<file path="config.mk">
export PLATFORM = asap7
export DESIGN_NAME = cdc_rx_buffer_flat
export DESIGN_NICKNAME = d
export VERILOG_FILES = /design/src/rtl/cdc_rx_buffer_if.sv /design/src/rtl/cdc_rx_buffer.sv /design/src/flat_wrapper.sv
export SDC_FILE = /design/constraint.sdc
export NUM_CORES = 1
export LEC_CHECK = 0
export ABC_AREA = 0
export BUFFER_PORTS_ARGS = -buffer_cell BUFx2_ASAP7_75t_R
export CELL_PAD_IN_SITES_DETAIL_PLACEMENT = 1
export CELL_PAD_IN_SITES_GLOBAL_PLACEMENT = 2
export CORE_MARGIN = 1
export CORE_UTILIZATION = 30
export CORNER = WC
export DETAILED_ROUTE_END_ITERATION = 6
export PLACE_DENSITY = 0.62
export SYNTH_ARGS = -nofsm -noshare
export SYNTH_HDL_FRONTEND = slang
export SYNTH_SLANG_ARGS = --single-unit
</file>
<file path="constraint.sdc">
# times in ps, capacitances in fF
create_clock -name clk_b -period 502 [get_ports clk_b]
set_input_delay 25.1 -clock clk_b [delete_from_list [all_inputs] [get_ports clk_b]]
set_output_delay 25.1 -clock clk_b [all_outputs]
set_load 5 [all_outputs]
</file>
<file path="src/rtl/cdc_rx_buffer_if.sv">
// Bundles the receive-side handshake, data and status signals of cdc_rx_buffer.
// The master side drives writes, reads and clears; the slave side is the buffer.
interface cdc_rx_buffer_if #(
    parameter int WIDTH = 32,
    parameter int DEPTH = 4,
    parameter int CNT_W = 8
);
    logic                     en;
    logic                     vld_in;
    logic [WIDTH-1:0]         mdata_in;
    logic                     sdata_in;
    logic                     out_rdy;
    logic                     clr_ovf;
    logic                     vld_out;
    logic [WIDTH-1:0]         mdata_out;
    logic                     sdata_pulse;
    logic [$clog2(DEPTH):0]   level;
    logic                     full;
    logic                     ovf;
    logic [CNT_W-1:0]         drop_cnt;

    modport master (
        output en, vld_in, mdata_in, sdata_in, out_rdy, clr_ovf,
        input  vld_out, mdata_out, sdata_pulse, level, full, ovf, drop_cnt
    );

    modport slave (
        input  en, vld_in, mdata_in, sdata_in, out_rdy, clr_ovf,
        output vld_out, mdata_out, sdata_pulse, level, full, ovf, drop_cnt
    );
endinterface

</file>
<file path="src/rtl/cdc_rx_buffer.sv">
// Receive-domain FIFO for synchronized CDC data plus a rising-edge detector on the single-bit level.
// Write-to-head latency 1 cycle; a write into a full FIFO is dropped (sticky ovf, saturating count) unless a read frees the slot on the same edge.
module cdc_rx_buffer #(
    parameter int WIDTH = 32,
    parameter int DEPTH = 4,
    parameter int CNT_W = 8
) (
    input  logic             clk_b,
    input  logic             rst_b,
    cdc_rx_buffer_if.slave   bus
);
    localparam int AW = $clog2(DEPTH);
    localparam logic [AW:0]      LVL_FULL = (AW+1)'(DEPTH);
    localparam logic [AW:0]      LVL_ONE  = (AW+1)'(1);
    localparam logic [AW-1:0]    PTR_ONE  = AW'(1);
    localparam logic [CNT_W-1:0] CNT_ONE  = CNT_W'(1);
    localparam logic [CNT_W-1:0] CNT_MAX  = '1;

    logic [WIDTH-1:0] mem [DEPTH];

    logic [AW-1:0]    wptr_q, wptr_d;
    logic [AW-1:0]    rptr_q, rptr_d;
    logic [AW:0]      level_q, level_d;
    logic             ovf_q, ovf_d;
    logic [CNT_W-1:0] drop_cnt_q, drop_cnt_d;
    logic             sdata_q;
    logic             pulse_q;

    logic full_w, rd_w, wr_w, drop_w;

    assign full_w = (level_q == LVL_FULL);
    assign rd_w   = (level_q != '0) && bus.out_rdy;
    // A simultaneous read frees the slot, so a full FIFO still accepts the write.
    assign wr_w   = bus.vld_in && bus.en && (!full_w || rd_w);
    assign drop_w = bus.vld_in && bus.en && full_w && !rd_w;

    always_comb begin
        wptr_d     = wptr_q;
        rptr_d     = rptr_q;
        level_d    = level_q;
        ovf_d      = ovf_q;
        drop_cnt_d = drop_cnt_q;

        if (wr_w) wptr_d = wptr_q + PTR_ONE;
        if (rd_w) rptr_d = rptr_q + PTR_ONE;

        case ({wr_w, rd_w})
            2'b10:   level_d = level_q + LVL_ONE;
            2'b01:   level_d = level_q - LVL_ONE;
            default: level_d = level_q;
        endcase

        // A drop on the clearing edge wins: it is the first event of the new window.
        if (drop_w) begin
            ovf_d = 1'b1;
            if (bus.clr_ovf)              drop_cnt_d = CNT_ONE;
            else if (drop_cnt_q != CNT_MAX) drop_cnt_d = drop_cnt_q + CNT_ONE;
        end else if (bus.clr_ovf) begin
            ovf_d      = 1'b0;
            drop_cnt_d = '0;
        end
    end

    always_ff @(posedge clk_b or posedge rst_b) begin
        if (rst_b) begin
            wptr_q     <= '0;
            rptr_q     <= '0;
            level_q    <= '0;
            ovf_q      <= 1'b0;
            drop_cnt_q <= '0;
            sdata_q    <= 1'b0;
            pulse_q    <= 1'b0;
        end else begin
            wptr_q     <= wptr_d;
            rptr_q     <= rptr_d;
            level_q    <= level_d;
            ovf_q      <= ovf_d;
            drop_cnt_q <= drop_cnt_d;
            sdata_q    <= bus.sdata_in;
            pulse_q    <= bus.sdata_in & ~sdata_q;
        end
    end

    // Storage is left unreset; the head is only meaningful while vld_out is high.
    always_ff @(posedge clk_b) begin
        if (wr_w) mem[wptr_q] <= bus.mdata_in;
    end

    assign bus.vld_out     = (level_q != '0);
    assign bus.mdata_out   = mem[rptr_q];
    assign bus.level       = level_q;
    assign bus.full        = full_w;
    assign bus.ovf         = ovf_q;
    assign bus.drop_cnt    = drop_cnt_q;
    assign bus.sdata_pulse = pulse_q;
endmodule

</file>
<file path="src/flat_wrapper.sv">
// flat-port wrapper written by rule: the top's interface ports become plain ports
module cdc_rx_buffer_flat 
#(
    parameter int WIDTH = 32,
    parameter int DEPTH = 4,
    parameter int CNT_W = 8
)
  (clk_b, rst_b, bus_en, bus_vld_in, bus_mdata_in, bus_sdata_in, bus_out_rdy, bus_clr_ovf, bus_vld_out, bus_mdata_out, bus_sdata_pulse, bus_level, bus_full, bus_ovf, bus_drop_cnt);
  cdc_rx_buffer_if #(.WIDTH(WIDTH), .DEPTH(DEPTH), .CNT_W(CNT_W)) bus_i ();
  input  logic clk_b;
  input  logic rst_b;
  input wire logic [$bits(bus_i.en)-1:0] bus_en;
  input wire logic [$bits(bus_i.vld_in)-1:0] bus_vld_in;
  input wire logic [$bits(bus_i.mdata_in)-1:0] bus_mdata_in;
  input wire logic [$bits(bus_i.sdata_in)-1:0] bus_sdata_in;
  input wire logic [$bits(bus_i.out_rdy)-1:0] bus_out_rdy;
  input wire logic [$bits(bus_i.clr_ovf)-1:0] bus_clr_ovf;
  output wire logic [$bits(bus_i.vld_out)-1:0] bus_vld_out;
  output wire logic [$bits(bus_i.mdata_out)-1:0] bus_mdata_out;
  output wire logic [$bits(bus_i.sdata_pulse)-1:0] bus_sdata_pulse;
  output wire logic [$bits(bus_i.level)-1:0] bus_level;
  output wire logic [$bits(bus_i.full)-1:0] bus_full;
  output wire logic [$bits(bus_i.ovf)-1:0] bus_ovf;
  output wire logic [$bits(bus_i.drop_cnt)-1:0] bus_drop_cnt;
  assign bus_i.en = bus_en;
  assign bus_i.vld_in = bus_vld_in;
  assign bus_i.mdata_in = bus_mdata_in;
  assign bus_i.sdata_in = bus_sdata_in;
  assign bus_i.out_rdy = bus_out_rdy;
  assign bus_i.clr_ovf = bus_clr_ovf;
  assign bus_vld_out = bus_i.vld_out;
  assign bus_mdata_out = bus_i.mdata_out;
  assign bus_sdata_pulse = bus_i.sdata_pulse;
  assign bus_level = bus_i.level;
  assign bus_full = bus_i.full;
  assign bus_ovf = bus_i.ovf;
  assign bus_drop_cnt = bus_i.drop_cnt;
  cdc_rx_buffer #(.WIDTH(WIDTH), .DEPTH(DEPTH), .CNT_W(CNT_W)) u_core (.clk_b(clk_b), .rst_b(rst_b), .bus(bus_i));
endmodule
</file>
==> impl_results.md, run 1 <==
* Htree depth at 4
* Dpl cells at 1046
* Synth top area share at 0.3433
* Yosys top cell by area: DFFHQNx1
* Minimum clock period at 481.6 ps
* Die Width at 21.04 um
* Period utilization at 0.9593
* CTS sink count at 146
* Slew @ Worst Pin at 251.5 ps
* Longest Clk Path Bufs at 2
* Pwr Density at 12880 nW/um^2
* Die height at 21.04 um
* Routed WL at 2990 um
* Status: completed
* Yosys Warn Count at 1
* Vias in the first global route at 8340
* CP Class: reg -> out
* Most numerous cell in the Yosys netlist: INVx1
* Synth Register Bits at 146
* Commonest cells in the netlist: 142 x INVx1, 128 x DFFHQNx1, 98 x AO21x1, 98 x OR5x1, 96 x OA21x2
* Mapped cell area at 108.7 sq um
* CP required at 477 ps
* Synth async-reset ratio at 0.1233
* DP Area at 113.9 sq um
* CTS root buf: BUFx4
* Worst setup path end: bus_mdata_out[21]
* Max Cap Viol at 0
* GRT Overall Usage at 0.08312
* Worst hold path class: in -> reg
* CP endpoint kind: primary output
* R2r setup slk at 44 ps
* R2r startpoint: u_core.bus.level[0]
* Slew Limit Fails at 0
* RSZ-0062 raised after global routing: true
* Nets at 1045
* Final setup TNS at 0 ps
* DPL Wire Length at 1682 um
* Number of non-filler instances in the completed layout at 1159
* Syn-to-layout area delta at 15.82%
* Row cnt at 70
* Worst reg-to-reg path cell count at 5
* DRC at 0
* Fmax at 2.077 GHz
* Worst-path clk slew at 24 ps
* WP data arrival at 456 ps
* Final Cell Area at 125.9 sq um
* Critical-path top delay cell: DFFASRHQNx1
* Critical path's largest stage delay at 87 ps
* Share of cells above drive strength 1 at 0.3768
* WL M2 at 1345 um
* Leak Pwr at 1.388 uW
* Synthesized area per cell at 0.1238 sq um
* Fin. Hold Viols at 0
* Core area at 359.3 sq um
* Clock skew at 8.032 ps
* Cts bufs inserted at 17
* R2R Path End: u_core.mem[0][2]
* Register area share after synthesis at 0.4060
* Number of buffers added on ports at 85
* Wire length on M3 at 1401 um
* Critical path startpoint: u_core.rptr_q[0]
* # diodes at 0
* Library cells used by synthesis at 34
* WL/cell at 2.580 um
* Max-slew headroom at 0.2140
* Hold WS at 6.282 ps
* CP cell instances: BUFx6f > BUFx10 > NAND2x1 > OA211x2 > AO21x1 > BUFx2
* Initial detailed-routing violation count at 172
* Mapped Cells at 878
* Post-DR vias/cell at 7.491
* DIE AREA at 442.6 sq um
* CP startpoint kind: flop
* Initial core utilization at 0.3027
* Critical path fanouts, max at 26
* CTS tree: built
* M4 wire len at 189 um
* Post-route ant nets at 0
* Peak VDD IR at 3.460 mV
* Routed vias at 8682
* Setup violations, final at 0
* DR top layer: M5
* Largest net degree at the start of global routing at 78
* Synth Flop Type: DFFHQNx1
* First-pass iteration count of the detailed router at 4
* Area contributors post-synth: DFFHQNx1 34%, OR5x1 11%, OA21x2 9.0%
* GPL Wtd Cong at 0.5223
* Skew-Pair Late Insertion Delay at 125 ps
* GRT overflow at 0
* IO Count at 86
* Wire length of the first global-routing pass at 4566 um
-- metrics by stage --
step                      total power, uW  setup slack (ps)  utilization
final                                1622             20.42       0.3506
after floorplan                      1210             77.55            -
after detailed placement             1341             50.06       0.3170
after global routing                 1688            -3.559       0.3506
after global placement               1340             54.68       0.3170
after CTS                            1623             1.042       0.3489
-- final cells by class --
type,instances,area [sq um]
Multi-Input combinational cell,483,49.63
Clock inverter,6,0.4666
Tie cell,18,0.7873
Inverter,147,6.707
Tap cell,140,4.082
Timing Repair Buffer,193,15.34
Sequential cell,146,44.15
Clock buffer,26,4.782
Fill cell,2119,233.3
-- worst min path at each step --
stage,slack (ps),cells past startpoint,from,end
after floorplan,6,0,bus_sdata_in,u_core.sdata_q
after global placement,34,1,bus_sdata_in,u_core.sdata_q
after detailed placement,35,1,bus_sdata_in,u_core.sdata_q
after CTS,0.4,5,bus_sdata_in,u_core.sdata_q
after global routing,0.2,4,bus_mdata_in[6],u_core.mem[1][6]
final,6,4,bus_mdata_in[19],u_core.mem[2][19]
-- layer usage --
metal / vias to the layer above / GRT usage
M3: 342 / 0.1617
M5: 0 / 0.01550
M6: 0 / 0
M7: - / 0
M2: 4923 / 0.2053
M4: 64 / 0.02219
M1: 3353 / -
-- kinds of logic (layout without fill, tap and decap cells) --
logic type                Yosys count  after routing  share of synthesized area
other                               1             18                  0.0004023
xor gates and xnor gates            4              4                   0.005900
DFF                               146            146                     0.4060
AOI/OAI and AO/OA                 245            245                     0.2241
buffers and inverters             248            372                     0.1377
and+or+nand+nor                   234            234                     0.2259
-- sequential cells by signal (all words and copies together), names as in the netlist --
register / cells
u_core.bus.level: 3
u_core.rptr_q: 2
u_core.bus.ovf: 1
u_core.bus.sdata_pulse: 1
u_core.wptr_q: 2
u_core.sdata_q: 1
u_core.bus.drop_cnt: 8
u_core.mem: 128
-- worst max-delay path, delay by kind of cell (launching register included) --
| family | cells | cell delay (ps) |
|---|---|---|
| compound gates | 2 | 90 |
| buf+inv | 3 | 127 |
| flops | 1 | 87 |
| simple gates | 1 | 18 |
-- cells in the final DEF, fill, tap and decap left out, types with 3 or more instances in the layout --
| cell | n |
|---|---|
| BUFx10 | 19 |
| INVx1 | 139 |
| TIEHIx1 | 18 |
| NOR2x1 | 36 |
| AOI21x1 | 3 |
| AO21x1 | 98 |
| AND5x1 | 33 |
| AND4x1 | 3 |
| BUFx3 | 15 |
| OA21x2 | 96 |
| OR5x1 | 98 |
| OR3x1 | 9 |
| OA211x2 | 36 |
| BUFx4f | 6 |
| AND3x1 | 7 |
| OR4x2 | 4 |
| DFFASRHQNx1 | 18 |
| INVx2 | 4 |
| INVx3 | 6 |
| XNOR2x2 | 4 |
| OAI21x1 | 9 |
| BUFx6f | 3 |
| AND2x2 | 4 |
| BUFx5 | 3 |
| DFFHQNx1 | 128 |
| NAND2x1 | 33 |
| BUFx2 | 169 |
-- power by group --
| part | internal, uW | switching [uW] | total, uW |
|---|---|---|---|
| Sequential | 498 | 66.8 | 565 |
| Combinational | 365 | 427 | 793 |
| Clock | 154 | 109 | 263 |
-- timing repair --
action | CTS | global route
setup endpoints to repair | 32 | 32
hold endpoints to repair | 158 | 1
gates cloned | 1 | 0
setup buffers | 1 | 0
gates resized for setup | 15 | 16
hold buffers | 78 | 1
No activity file was read; power rests on OpenSTA's default activity.
==> run 2, diff against run 1 <==
- CORE_ASPECT_RATIO: unset -> 2
- CORE_MARGIN: 1 -> unset
==> impl_results.md, run 2 (synthesis results as in run 1) <==
* Status: completed
* WP data arrival at 466 ps
* Period utilization at 0.9782
* Minimum clock period at 491.0 ps
* Skew-Pair Late Insertion Delay at 115 ps
* CTS root buf: BUFx8
* Peak VDD IR at 3.019 mV
* Fin util at 0.3577
* DP Worst Slack at 59.23 ps
* CP startpoint kind: flop
* DPL Wire Length at 1881 um
* Initial detailed-routing violation count at 114
* Largest net degree at the start of global routing at 55
* Number of buffers added on ports at 85
* Row cnt at 99
* Vias in the first global route at 8413
* IO Count at 86
* Wire length of the first global-routing pass at 4642 um
* Post-route ant nets at 0
* CP cell instances: BUFx10 > BUFx6f > NAND2x1 > OA211x2 > AO21x1 > BUFx2
* Bufs and invs on worst path at 3
* Slew Limit Fails at 0
* Cts bufs inserted at 17
* # fillers at 2131
* GPL Wtd Cong at 0.5330
* Dpl cells at 1112
* Syn-to-layout area delta at 17.75%
* Critical path's largest stage delay at 98 ps
* Pwr Density at 13400 nW/um^2
* Initial core utilization at 0.3038
* Slew @ Worst Pin at 260.8 ps
* Max Cap Viol at 0
* DIE AREA at 447.2 sq um
* Htree depth at 4
* CTS sink count at 146
* Share of cells above drive strength 1 at 0.3614
* CP Class: reg -> out
* Post-DR vias/cell at 7.190
* Max-slew headroom at 0.1850
* Routed WL at 3097 um
* CTS tree: built
* First-pass iteration count of the detailed router at 4
* GRT Overall Usage at 0.08383
* CP top delay family: buffers and inverters
* Die height at 28.92 um
* Critical-path top delay cell: DFFASRHQNx1
* WL/cell at 2.594 um
* Worst hold path class: in -> reg
* Routed vias at 8585
* PnR worst setup slack at 10.96 ps
* Hold WS at 4.805 ps
* CP endpoint kind: primary output
* Fin. Hold Viols at 0
* RSZ-0062 raised after global routing: true
* Leak Pwr at 1.417 uW
* Nets at 1024
* Biggest register: u_core.mem
* Critical path fanouts, max at 12
* Most common cell after layout, fill and taps aside: BUFx2
* Commonest non-fill, non-tap cells in the layout: 145 x BUFx2, 139 x INVx1, 128 x DFFHQNx1
* # diodes at 0
* CP required at 477 ps
* Die Width at 15.46 um
* Longest Clk Path Bufs at 2
* Core area at 358.0 sq um
* Final setup TNS at 0 ps
* Clock skew at 8.808 ps
* Number of non-filler instances in the completed layout at 1194
* GRT overflow at 0
* Fmax at 2.037 GHz
* Setup violations, final at 0
* DRC at 0
* Worst-path clk slew at 19 ps
* Max reg flops at 128
## run 2: cell count changes in the layout (fill, tap and decap cells not counted), sizes merged
| cell | before | now |
|---|---|---|
| INV | 153 | 154 |
| BUF | 219 | 195 |
## run 2: area by class of cell
type                       instances  area, sq um  area share
multi-input combinational        483        49.57      0.3872
clock inverter                     7       0.5103    0.003985
tap                              198        5.774     0.04509
inverter                         147        6.692     0.05227
timing repair buffer             172        13.82      0.1079
sequential                       146        44.15      0.3448
clock buffer                      23        6.736     0.05261
tie                               18       0.7873    0.006149
## run 2: stage by stage
step / power, uW / cell area [sq um]
2_1_floorplan: 1210 / 109.5
3_5_place_dp: 1361 / 116.5
6_report: 1715 / 128.0
3_3_place_gp: 1358 / 116.5
4_1_cts: 1719 / 127.4
5_1_grt: 1781 / 128.0
## run 2: power breakdown
| part | leakage [uW] | internal (uW) | switching [uW] | total [uW] |
|---|---|---|---|---|
| sequential | 0.442 | 500 | 67.8 | 568 |
| clock | 0.154 | 229 | 122 | 351 |
| combinational | 0.822 | 367 | 428 | 796 |
| total | 1.42 | 1100 | 618 | 1720 |
## run 2: timing repair
item	CTS	global route
hold buffers	49	0
gates resized for setup	2	12
endpoints found under the setup margin	32	25
setup buffers	1	1
pin swaps	0	0
hold endpoints to repair	152	0
cloned	0	1
## run 2: worst register-to-register path: cells and delay by family (launching register included)
kind	cells	stage delay, ps
compound gates	1	20
buf+inv	2	57
flops	1	143
simple gates	2	204
## run 2: worst paths after layout
| check | startpoint | depth (start not counted) | endpoint | slack (ps) |
|---|---|---|---|---|
| max | u_core.rptr_q[0] | 6 | bus_mdata_out[27] | 11 |
| min | bus_mdata_in[10] | 4 | u_core.mem[0][10] | 5 |
| max reg2reg | u_core.bus.level[0] | 5 | u_core.bus.drop_cnt[7] | 44 |
| min reg2reg | u_core.mem[1][2] | 1 | u_core.mem[1][2] | 75 |
| max in group asynchronous | rst_b | 3 | u_core.rptr_q[0] | 436 |
| min in group asynchronous | rst_b | 3 | u_core.sdata_q | 5 |
## run 2: routing by layer
layer	track usage	wire (um)	vias to the layer above	part of all wire
M7	0	0	-	0
M6	0	0	0	0
M5	0.01866	46	0	0.015
M4	0.02185	167	43	0.054
M3	0.1958	1729	365	0.56
M2	0.1660	1153	4868	0.37
M1	-	-	3309	-
==> run 3, diff against run 2 <==
- CELL_PAD_IN_SITES_DETAIL_PLACEMENT: 1 -> 0
==> impl_results.md, run 3 (synthesis results as in run 1) <==
* Status: completed
* DRC at 0
* Pwr Density at 13870 nW/um^2
* CTS sink count at 146
* Htree depth at 4
* CP cell instances: BUFx6f > BUFx10 > BUFx12f > NAND2x1 > OA211x2 > AO21x1 > BUFx2
* Row cnt at 99
* GPL Wtd Cong at 0.5330
* Initial detailed-routing violation count at 212
* # diodes at 0
* Worst-path clk slew at 20 ps
* RSZ-0062 raised after global routing: true
* Bufs and invs on worst path at 4
* Routed WL at 3102 um
* Fmax at 2.030 GHz
* Tot Pwr at 1813 uW
* DPL Wire Length at 1832 um
* R2r setup slk at 48 ps
* CP top delay family: buffers and inverters
* Core area at 358.0 sq um
* Vias in the first global route at 8018
* FF/Latch Area at 44.15 sq um
* Die height at 28.92 um
* First-pass iteration count of the detailed router at 4
* DIE AREA at 447.2 sq um
* Largest net degree at the start of global routing at 55
* Wire length of the first global-routing pass at 4524 um
* WL/cell at 2.594 um
* Initial core utilization at 0.3038
* Post-DR vias/cell at 7.171
* Number of buffers added on ports at 85
* Post-route ant nets at 0
* Max Cap Viol at 0
* Setup violations, final at 0
* Die Width at 15.46 um
* GRT overflow at 0
* DR top layer: M5
* Longest Clk Path Bufs at 2
* Critical path's largest stage delay at 85 ps
* Max-slew headroom at 0.1846
* GRT Overall Usage at 0.08173
* CP endpoint kind: primary output
* Worst reg-to-reg path cell count at 5
* PnR worst setup slack at 9.433 ps
* WP data arrival at 467 ps
* Critical-path top delay cell: DFFASRHQNx1
* CTS root buf: BUFx8
* Worst hold path depth at 4
* Critical path fanouts, max at 15
* IO Count at 86
* WL M2 at 1174 um
* Nets at 1024
* Max reg flops at 128
* Peak VDD IR at 3.313 mV
* Worst hold path class: in -> reg
* Most common cell after layout, fill and taps aside: INVx1
* Hold WS at 4.850 ps
* CTS tree: built
* DP Worst Slack at 61.99 ps
* Minimum clock period at 492.6 ps
* # fillers at 1798
* CP Class: reg -> out
* Biggest register: u_core.mem
* Slew @ Worst Pin at 260.9 ps
* Cts bufs inserted at 17
* Crit path depth at 7
* Syn-to-layout area delta at 20.21%
* Commonest non-fill, non-tap cells in the layout: 139 x INVx1, 130 x BUFx2, 128 x DFFHQNx1
* Leak Pwr at 1.485 uW
* Period utilization at 0.9812
* Skew-Pair Late Insertion Delay at 117 ps
* Routed vias at 8576
* Share of cells above drive strength 1 at 0.3627
* M4 wire len at 189 um
* Fin. Hold Viols at 0
* CP required at 477 ps
* Wire length on M3 at 1678 um
* Multi-input gate area at 49.57 sq um
* Clock skew at 11.15 ps
* CP startpoint kind: flop
* Slew Limit Fails at 0
[run 3: cell types whose count changed in the layout (fill, tap and decap cells not counted)]
cell	delta
BUFx2	-15
INVx3	-2
BUFx6f	-1
BUFx4	-1
BUFx3	+10
INVx5	+1
BUFx24	+4
BUFx4f	+1
BUFx12f	+5
[run 3: final timing paths]
path	startpoint	end
worst max-delay path	u_core.rptr_q[0]	bus_mdata_out[3]
worst min-delay path	bus_mdata_in[8]	u_core.mem[0][8]
worst max register to register	u_core.bus.level[0]	u_core.mem[0][25]
worst min register to register	u_core.mem[1][2]	u_core.mem[1][2]
max in group asynchronous	rst_b	u_core.wptr_q[0]
min in group asynchronous	rst_b	u_core.bus.sdata_pulse
[run 3: report_power, final]
group / total (uW) / switching, uW / internal, uW
clock network: 417 / 129 / 288
logic: 830 / 436 / 393
registers: 567 / 66.7 / 500
[run 3: through the flow]
step	util	cell area [sq um]	std cells	TNS, ps
after floorplan	-	109.5	895	0
after global routing	0.3651	130.7	1196	-3.207
after CTS	0.3594	128.7	1190	-91.07
after global placement	0.3253	116.5	1112	0
final	0.3651	130.7	1196	0
after detailed placement	0.3253	116.5	1112	0
[run 3: area by class of cell]
class / count / area share
Tie cell: 18 / 0.006023
Multi-Input combinational cell: 483 / 0.3793
Tap cell: 198 / 0.04417
Inverter: 147 / 0.05120
Clock buffer: 26 / 0.06403
Sequential cell: 146 / 0.3378
Clock inverter: 6 / 0.003569
Timing Repair Buffer: 172 / 0.1140
[run 3: timing repair]
action | in CTS | in global routing
setup endpoints to repair | 31 | 26
pin swaps | 0 | 0
hold buffers | 45 | 0
setup buffers | 1 | 2
cloned | 0 | 4
resized for setup | 2 | 36
endpoints found under the hold margin | 152 | 0
[run 3: layer usage]
layer	vias to the layer above	GRT usage
M1	3311	-
M2	4802	0.1685
M3	414	0.1839
M4	49	0.02185
M5	0	0.01956
M6	0	0
M7	-	0
[run 3: worst reg2reg max path: stages, from the launching register on]
cell         delay (ps)
DFFASRHQNx1         142
INVx8                28
OR4x2                81
BUFx2                80
AND5x1               75
AO21x1               34
